==> src/rtl/seg7_pkg.sv <==
// seg7_pkg: shared constants, hex-to-segment table and leading-zero helper for seg7_scan_driver
package seg7_pkg;

    localparam int NUM_DIGITS = 4;

    // Segment pattern that lights nothing, in active-high gfedcba form
    localparam logic [6:0] SEG_BLANK_AH = 7'h00;

    // Active-high gfedcba patterns for hex digits 0..F
    localparam logic [6:0] HEX_SEG_AH [16] = '{
        7'h3F, 7'h06, 7'h5B, 7'h4F, 7'h66, 7'h6D, 7'h7D, 7'h07,
        7'h7F, 7'h6F, 7'h77, 7'h7C, 7'h39, 7'h5E, 7'h79, 7'h71
    };

    // Digit k is a leading zero when it is not digit 0 and it and every higher nibble are zero
    function automatic logic lz_blank(input logic [15:0] value, input int k);
        return (k > 0) && ((value >> (4 * k)) == 16'h0);
    endfunction

endpackage

==> src/rtl/seg7_scan_driver_hex_to_seg7.sv <==
// hex_to_seg7: combinational 4-bit hex to 7-segment {g,f,e,d,c,b,a} decoder with selectable polarity
module hex_to_seg7
    import seg7_pkg::*;
#(
    parameter bit SEG_ACTIVE_LOW = 1'b1
) (
    input  logic [3:0] hex,
    output logic [6:0] seg
);

    logic [6:0] seg_ah;

    assign seg_ah = HEX_SEG_AH[hex];
    assign seg    = SEG_ACTIVE_LOW ? ~seg_ah : seg_ah;

endmodule

==> src/rtl/seg7_scan_driver.sv <==
// seg7_scan_driver: 4-digit multiplexed 7-segment driver with tear-free frame commit, leading-zero blanking
// and an anode-off guard interval after every digit switch. Optional decimal point: SEG7_DECIMAL_POINT_EN.
module seg7_scan_driver
    import seg7_pkg::*;
#(
    parameter int GUARD_CYCLES   = 16,
    parameter bit AN_ACTIVE_LOW  = 1'b1,
    parameter bit SEG_ACTIVE_LOW = 1'b1
) (
    input  logic        clk,
    input  logic        rst_n,
    input  logic [1:0]  digit_sel,
    input  logic [15:0] value,
    input  logic        value_valid,
    output logic        value_ready,
    input  logic        blank_lz,
`ifdef SEG7_DECIMAL_POINT_EN
    input  logic [3:0]  dp_mask,
    output logic        dp,
`endif
    output logic [3:0]  an,
    output logic [6:0]  seg,
    output logic        frame_done
);

    localparam int GW = (GUARD_CYCLES > 0) ? $clog2(GUARD_CYCLES + 1) : 1;
    localparam logic [GW-1:0] GUARD_LOAD = GW'(GUARD_CYCLES);
    localparam logic [3:0] AN_OFF = AN_ACTIVE_LOW ? 4'hF : 4'h0;
    localparam logic [6:0] SEG_BLANK = SEG_ACTIVE_LOW ? ~SEG_BLANK_AH : SEG_BLANK_AH;

    logic          pending;
    logic [15:0]   pend_reg;
    logic [15:0]   disp_reg;
    logic [15:0]   disp_d;
    logic [1:0]    sel_q;
    logic [GW-1:0] guard_cnt;
    logic [GW-1:0] guard_d;
    logic          boundary;
    logic          accept;
    logic          commit;
    logic [3:0]    nibble;
    logic [3:0]    an_d;
    logic [6:0]    dec_seg;
    logic [6:0]    seg_d;

    assign value_ready = !pending;
    assign accept      = value_valid && !pending;
    assign boundary    = (sel_q == 2'd3) && (digit_sel == 2'd0);
    assign commit      = boundary && pending;

    hex_to_seg7 #(.SEG_ACTIVE_LOW(SEG_ACTIVE_LOW)) u_dec (
        .hex (nibble),
        .seg (dec_seg)
    );

    // Next-state view of display, guard and outputs; outputs are registered from these so they never glitch
    always_comb begin
        disp_d  = commit ? pend_reg : disp_reg;
        guard_d = (digit_sel != sel_q) ? GUARD_LOAD : (guard_cnt != '0) ? guard_cnt - GW'(1) : '0;
        nibble  = 4'(disp_d >> {digit_sel, 2'b00});
        an_d    = (guard_d != '0) ? AN_OFF : AN_ACTIVE_LOW ? ~(4'b0001 << digit_sel) : (4'b0001 << digit_sel);
        seg_d   = (blank_lz && lz_blank(disp_d, int'(digit_sel))) ? SEG_BLANK : dec_seg;
    end

    // Handshake capture into the pending slot and commit to the display at frame boundaries
    always_ff @(posedge clk or negedge rst_n) begin
        if (!rst_n) begin
            pending  <= 1'b0;
            pend_reg <= '0;
            disp_reg <= '0;
        end else begin
            pending  <= commit ? 1'b0 : accept ? 1'b1 : pending;
            if (accept) pend_reg <= value;
            disp_reg <= disp_d;
        end
    end

    // Scan tracking, guard countdown and registered display outputs
    always_ff @(posedge clk or negedge rst_n) begin
        if (!rst_n) begin
            sel_q      <= 2'd0;
            guard_cnt  <= GUARD_LOAD;
            an         <= AN_OFF;
            seg        <= SEG_BLANK;
            frame_done <= 1'b0;
        end else begin
            sel_q      <= digit_sel;
            guard_cnt  <= guard_d;
            an         <= an_d;
            seg        <= seg_d;
            frame_done <= boundary;
        end
    end

`ifdef SEG7_DECIMAL_POINT_EN
    logic [3:0] pend_dp;
    logic [3:0] disp_dp;
    logic [3:0] disp_dp_d;
    logic       dp_lit;

    // Decimal point follows the committed mask and is dark during the guard; blanking never touches it
    always_comb begin
        disp_dp_d = commit ? pend_dp : disp_dp;
        dp_lit    = (guard_d == '0) && disp_dp_d[digit_sel];
    end

    // Decimal-point mask travels through pending/display alongside the value
    always_ff @(posedge clk or negedge rst_n) begin
        if (!rst_n) begin
            pend_dp <= '0;
            disp_dp <= '0;
            dp      <= SEG_ACTIVE_LOW;
        end else begin
            if (accept) pend_dp <= dp_mask;
            disp_dp <= disp_dp_d;
            dp      <= SEG_ACTIVE_LOW ? !dp_lit : dp_lit;
        end
    end
`endif

endmodule

==> config.mk <==
export PLATFORM = ihp-sg13g2
export DESIGN_NAME = seg7_scan_driver
export DESIGN_NICKNAME = d
export VERILOG_FILES = /design/src/rtl/seg7_pkg.sv /design/src/rtl/seg7_scan_driver_hex_to_seg7.sv /design/src/rtl/seg7_scan_driver.sv
export SDC_FILE = /design/constraint.sdc
export NUM_CORES = 1
export LEC_CHECK = 0
export ABC_AREA = 1
export CORE_MARGIN = 20
export CORE_UTILIZATION = 35
export DETAILED_ROUTE_END_ITERATION = 8
export DONT_BUFFER_PORTS = 1
export HOLD_SLACK_MARGIN = 0.05
export PLACE_DENSITY = 0.59
export SLEW_MARGIN = 30
export SYNTH_ARGS = -nofsm -noshare
export SYNTH_HDL_FRONTEND = slang
export SYNTH_SLANG_ARGS = --single-unit
export TNS_END_PERCENT = 10
==> constraint.sdc <==
create_clock -name clk -period 1.95 [get_ports clk]
set_clock_uncertainty 0.05 [all_clocks]
set_input_delay 0.0975 -clock clk [delete_from_list [all_inputs] [get_ports clk]]
set_output_delay 0.0975 -clock clk [all_outputs]
set_load 0.005 [all_outputs]
==> impl_metrics.toml, run 1 <==
[run_status]
status = "complete, no violations"

[route]
drc = 0
drt_iter0_drc = 103
wl_per_cell_um = 23.89
metal4_length_um = 138
first_pass_iters = 4
drt_wl_total_um = 8124
routed-wl-metal3_um = 3802
wl_metal2_um = 4183
postRouteAntennaNets = 0
num_vias = 1912
via_per_inst = 5.624

[synth]
synth_compound_area_frac = 0.06528
synthXorXnorAreaFrac = 0.006292
yosysWarningCount = 1
ys_seq_elements = 52
yosysUniqueCellTypes = 26
synth_fp_nets = 314
synth_flop_cell = "dfrbpq_1"
muxShareOfSynthArea = 0.02753
yosysMostFrequentCell = "nand2_1"
synth_area_leader_cell = "dfrbpq_1"
synth_common_cells = "nand2_1, dfrbpq_1, nor2_1"
ys_seq_area_frac = 0.5521
syn-cell-area_um2 = 4614
postSynthAreaPerCell_um2 = 15.80
yosys.area_share.simple = 0.2827
synth_comb_area_leader = "simple AND/OR/NAND/NOR gates"
synth_area_leaders = "dfrbpq_1, nand2_1, nor2_1, a21oi_1, inv_1"
yosysTopAreaCellShare = 0.5521
synth_cells = 292

[final_layout]
final_nets = 360
drive_above_1_share = 0.1059
syn_to_final_growth_pct = 11.88
antenna_cells = 0
final_cell_area_um2 = 5162

[sta]
hold_viol_final = 0
rsz0062_at_grt = "false"
finalSetupViolCount = 0
drv_fanout = 0
worst_pin_slew_ns = 0.3015
slew_violations = 0
relSlewSlack = 0.8797
period_share = 0.8925
fin_crit_ns = 1.740
finalSetupTns_ns = 0
max_freq_ghz = 0.5746

[clock_tree]
cts.sinks = 52
cts_tree = "done"
post_cts_resized = 0
cts_root_buffer = "buf_4"
htreeDepth = 3
cts_buffers = 9
clkLatencyLatePin_ns = 0.25
ctsLongestPathBuffers = 2
clk_pin_slew_ns = 0.05

[floorplanning]
dieArea_um2 = 23970
die_w_um = 154.8
start_util = 0.3684
boundaryPins = 35
tap_cells = 0
die_h_um = 154.8
core-area_um2 = 12520
row_count = 29

[worst_setup_path]
worstPathArrival_ns = 1.80
worst-path-max-fanout = 8
path_class = "in2reg"
critPathLaunchType = "input port"
crit_path_cell_trace = "dlygate4sd3_1 > inv_2 > nand2_2 > nor3_2 > buf_1 > nand2_1 > a21oi_1 > nor2_1 > nand2_2 > inv_2 > nand2_2 > nand2_1 > nand2_1 > nor2b_1"
cp_slowest_cell = "dlygate4sd3_1"
required_ns = 2.01
slowest_delay_ns = 0.45
worstSetupEndpointType = "flop"

[grt]
grt_pass1_vias = 1947
grtUsageTotal = 0.04563
grt_max_degree = 53
grt_overflow = 0
antenna_found_initial = 0
grt_pass1_wl_um = 11970

[pwr]
ir_drop_uv = 7223
powerDensity_nw_per_um2 = 638.3
leakagePower_nw = 479.9

[min_path]
worstHoldPathType = "in2reg"

[placement]
io_buffers = 0
gp_congestion = 0.5062
place_hpwl_um = 5565
placed_cell_area_um2 = 4587

[run]
cap_violations = 0
cells in the final DEF (no fill, tap or decap), drive strengths merged, types with 4 or more instances in the layout:
master / count
o21ai: 8
buf: 30
nor3: 4
mux2: 7
nand2b: 8
dlygate4sd3: 21
nor2: 39
nand3: 14
inv: 38
and2: 4
dfrbpq: 52
nand2: 79
nor2b: 5
a21oi: 24
timing repair:
item                                    4_1_cts  5_1_grt
hold buffers                                 21        0
endpoints found under the setup margin        0        6
hold endpoints to repair                     77        0
setup buffers                                 0        2
final cells by class:
class	count	area (µm²)
sequential	52	2547
clock buffer	9	130.6
timing repair buffer	42	502.6
inverter	34	197.8
clock inverter	4	21.77
multi-input combinational	199	1762
fill	799	7361
power breakdown:
group | switching (mW) | internal [mW] | total, mW
sequential | 0.104 | 1.99 | 2.10
clock | 0.236 | 0.176 | 0.413
combinational | 0.449 | 0.338 | 0.787
total | 0.789 | 2.51 | 3.30
critical path: cells and delay by family:
kind            cells  cell delay, ns
simple gates        9            0.91
buf+inv             4            0.72
compound gates      1            0.08
routing by layer:
layer / global-route usage / share of wire / up-vias
Metal2: 0.1047 / 0.51 / 835
Metal4: 0 / 0.017 / 0
Metal3: 0.08038 / 0.47 / 25
Metal1: - / - / 1052
Metal5: 0 / 0 / -
stage by stage:
| step | total power [mW] | worst slack [ns] | hold WS, ns | std cells | utilization |
|---|---|---|---|---|---|
| after CTS | 3.314 | 0.1914 | 0.05627 | 329 | 0.4058 |
| after floorplan | 2.676 | 0.6045 | 0.07973 | 292 | - |
| after global routing | 3.477 | 0.01268 | 0.06840 | 340 | 0.4122 |
| final | 3.295 | 0.2096 | 0.07345 | 340 | 0.4122 |
| after global placement | 2.840 | 0.2839 | 0.08792 | 295 | 0.3663 |
| after detailed placement | 2.849 | 0.2117 | 0.08685 | 295 | 0.3663 |
path summary, 6_finish.rpt:
path                                                 to  cells past startpoint                     from  slack (ns)
max in group asynchronous         disp_reg[7]$_DFF_PN0_                      5                    rst_n        0.71
worst max register to register         seg[3]$_DFF_PN1_                     15       sel_q[1]$_DFF_PN0_        0.22
worst max-delay path                   seg[3]$_DFF_PN1_                     14             digit_sel[1]        0.21
worst min-delay path            pend_reg[9]$_DFFE_PN0P_                      2              value_valid        0.07
min in group asynchronous              seg[5]$_DFF_PN1_                      2                    rst_n        0.41
worst min register to register  pend_reg[3]$_DFFE_PN0P_                      2  pend_reg[3]$_DFFE_PN0P_        0.25
cell families (layout without fill, tap and decap cells):
group                  count (synthesis)  in the layout
buffers and inverters                 41             89
flip-flops                            52             52
multiplexers                           7              7
AND/OR/NAND/NOR                      158            158
AO/OA/AOI/OAI                         32             32
XOR/XNOR                               2              2
No activity file was read; power rests on OpenSTA's default activity.
==> run 2, diff against run 1 <==
- CTS_BUF_LIST: not set -> sg13g2_buf_8
- TNS_END_PERCENT: 10 -> 30
==> run 2 against run 1 <==
Register-to-register slack is essentially flat. Combinational power shrank 2%. Largest power group unchanged. Critical path type is now reg2reg. Sequential power is essentially flat. Critical endpoint unchanged. Largest cell class unchanged. Flip-flop and latch count is the same. Total power grew 5.7%. Sequential share of layout area shrank 0.46 points. Design area grew 0.95%.
==> impl_metrics.toml, run 2 (synthesized netlist as in run 1, its figures left out) <==
[worst_setup_path]
worstPathArrival_ns = 1.74
critPathLaunchType = "flop"
worstSetupEndpointType = "flop"
cp_slowest_cell = "dfrbpq_1"
path_class = "reg2reg"
slowest_delay_ns = 0.19
r2r_start = "sel_q[1]$_DFF_PN0_"
required_ns = 1.96
reg2reg_depth = 15
crit_path_cell_trace = "nand2_1 > inv_1 > nand3_1 > buf_4 > buf_1 > nand2_1 > nand2_2 > nand2_1 > nand2_1 > a21oi_2 > nand2_1 > nor2_2 > nand2_2 > nand2_1 > nor2b_1"
path_common_cell = "nand2_1"
worst-path-max-fanout = 8
rrSetupSlack_ns = 0.22
endpoint = "seg[3]$_DFF_PN1_"
r2r_end = "seg[3]$_DFF_PN1_"
startpoint = "sel_q[1]$_DFF_PN0_"

[run_status]
status = "complete, no violations"

[final_layout]
syn_to_final_growth_pct = 12.94
stdcell_count = 338
post-route-util = 0.4161
final_nets = 358
mostFrequentLayoutCells = "nand2_1, dfrbpq_1, nor2_1"
antenna_cells = 0
final_cell_area_um2 = 5211
final_common_cell = "nand2_1"
drive_above_1_share = 0.1065

[clock_tree]
clk_pin_slew_ns = 0.03
cts_tree = "done"
cts_root_buffer = "buf_8"
post_cts_resized = 0
cts_buffers = 9
ctsLongestPathBuffers = 2
cts.sinks = 52
htreeDepth = 3
clkLatencyLatePin_ns = 0.18

[route]
drt_iter0_drc = 86
num_vias = 1903
drt_wl_total_um = 7962
wl_per_cell_um = 23.56
via_per_inst = 5.630
postRouteAntennaNets = 0
drc = 0
first_pass_iters = 4

[placement]
place_hpwl_um = 5565
dp_slack_ns = 0.2117
placed_cell_area_um2 = 4587
gp_congestion = 0.5062
place_inst = 295
io_buffers = 0

[floorplanning]
die_h_um = 154.8
dieArea_um2 = 23970
row_count = 29
boundaryPins = 35
tap_cells = 0
core-area_um2 = 12520
start_util = 0.3684
die_w_um = 154.8

[sta]
finalSetupTns_ns = 0
relSlewSlack = 0.8801
finalSetupViolCount = 0
worst_slack_ns = 0.2221
drv_fanout = 0
rsz0062_at_grt = "false"
slew_violations = 0
hold_viol_final = 0
max_freq_ghz = 0.5787
fin_crit_ns = 1.728
timing.hold.ws_ns = 0.08326
worst_pin_slew_ns = 0.3007
period_share = 0.8861

[pwr]
powerDensity_nw_per_um2 = 668.3
leakagePower_nw = 479.5
design_power_total_mw = 3.482
ir_drop_uv = 5192

[grt]
grt_pass1_vias = 1931
grt_util_metal3 = 0.07643
gr-usage-metal4 = 0
grt_max_degree = 53
antenna_found_initial = 0
grtUsageTotal = 0.04542
metal2_usage = 0.1089
grt_overflow = 0
grt_pass1_wl_um = 11810
grt.busiest_layer = "Metal2"

[min_path]
worstHoldPathType = "in2reg"
hold_depth = 4

[run]
cap_violations = 0
## run 2: layout make-up
class / count / area, µm²
fillers: 793 / 7312
clock inverters: 4 / 21.77
multi-input cells: 199 / 1762
flip-flops and latches: 52 / 2547
inverters: 34 / 197.8
clock buffers: 9 / 212.3
repair buffers: 40 / 469.9
## run 2: how the worst min path moves through the flow
stage | endpoint | slack, ns | from
3_5_place_dp | sel_q[1]$_DFF_PN0_ | 0.09 | digit_sel[1]
3_3_place_gp | sel_q[1]$_DFF_PN0_ | 0.09 | digit_sel[1]
4_1_cts | guard_cnt[4]$_DFF_PN1_ | 0.07 | digit_sel[0]
2_1_floorplan | sel_q[0]$_DFF_PN0_ | 0.08 | digit_sel[0]
6_report | guard_cnt[4]$_DFF_PN1_ | 0.08 | digit_sel[0]
5_1_grt | seg[1]$_DFF_PN1_ | 0.1 | digit_sel[1]
## run 2: repair_timing
action | CTS | global route
setup endpoints to repair | 0 | 6
setup buffers | 0 | 2
endpoints found under the hold margin | 74 | 0
hold buffers | 19 | 0
## run 2: where the power goes
part	switching (mW)	internal [mW]
Combinational	0.444	0.324
Clock	0.267	0.346
Sequential	0.103	2.00
## run 2: worst max-delay path, delay by kind of cell, from the launching register on
family                 cells  cell delay [ns]
AOI/OAI and AO/OA          1             0.13
buffers and inverters      3             0.38
DFF                        1             0.19
and+or+nand+nor           11             0.86
## run 2: metal layers
layer | routed length (µm) | part of all wire
Metal2 | 4090 | 0.51
Metal3 | 3721 | 0.47
Metal4 | 150 | 0.019
Metal5 | 0 | 0
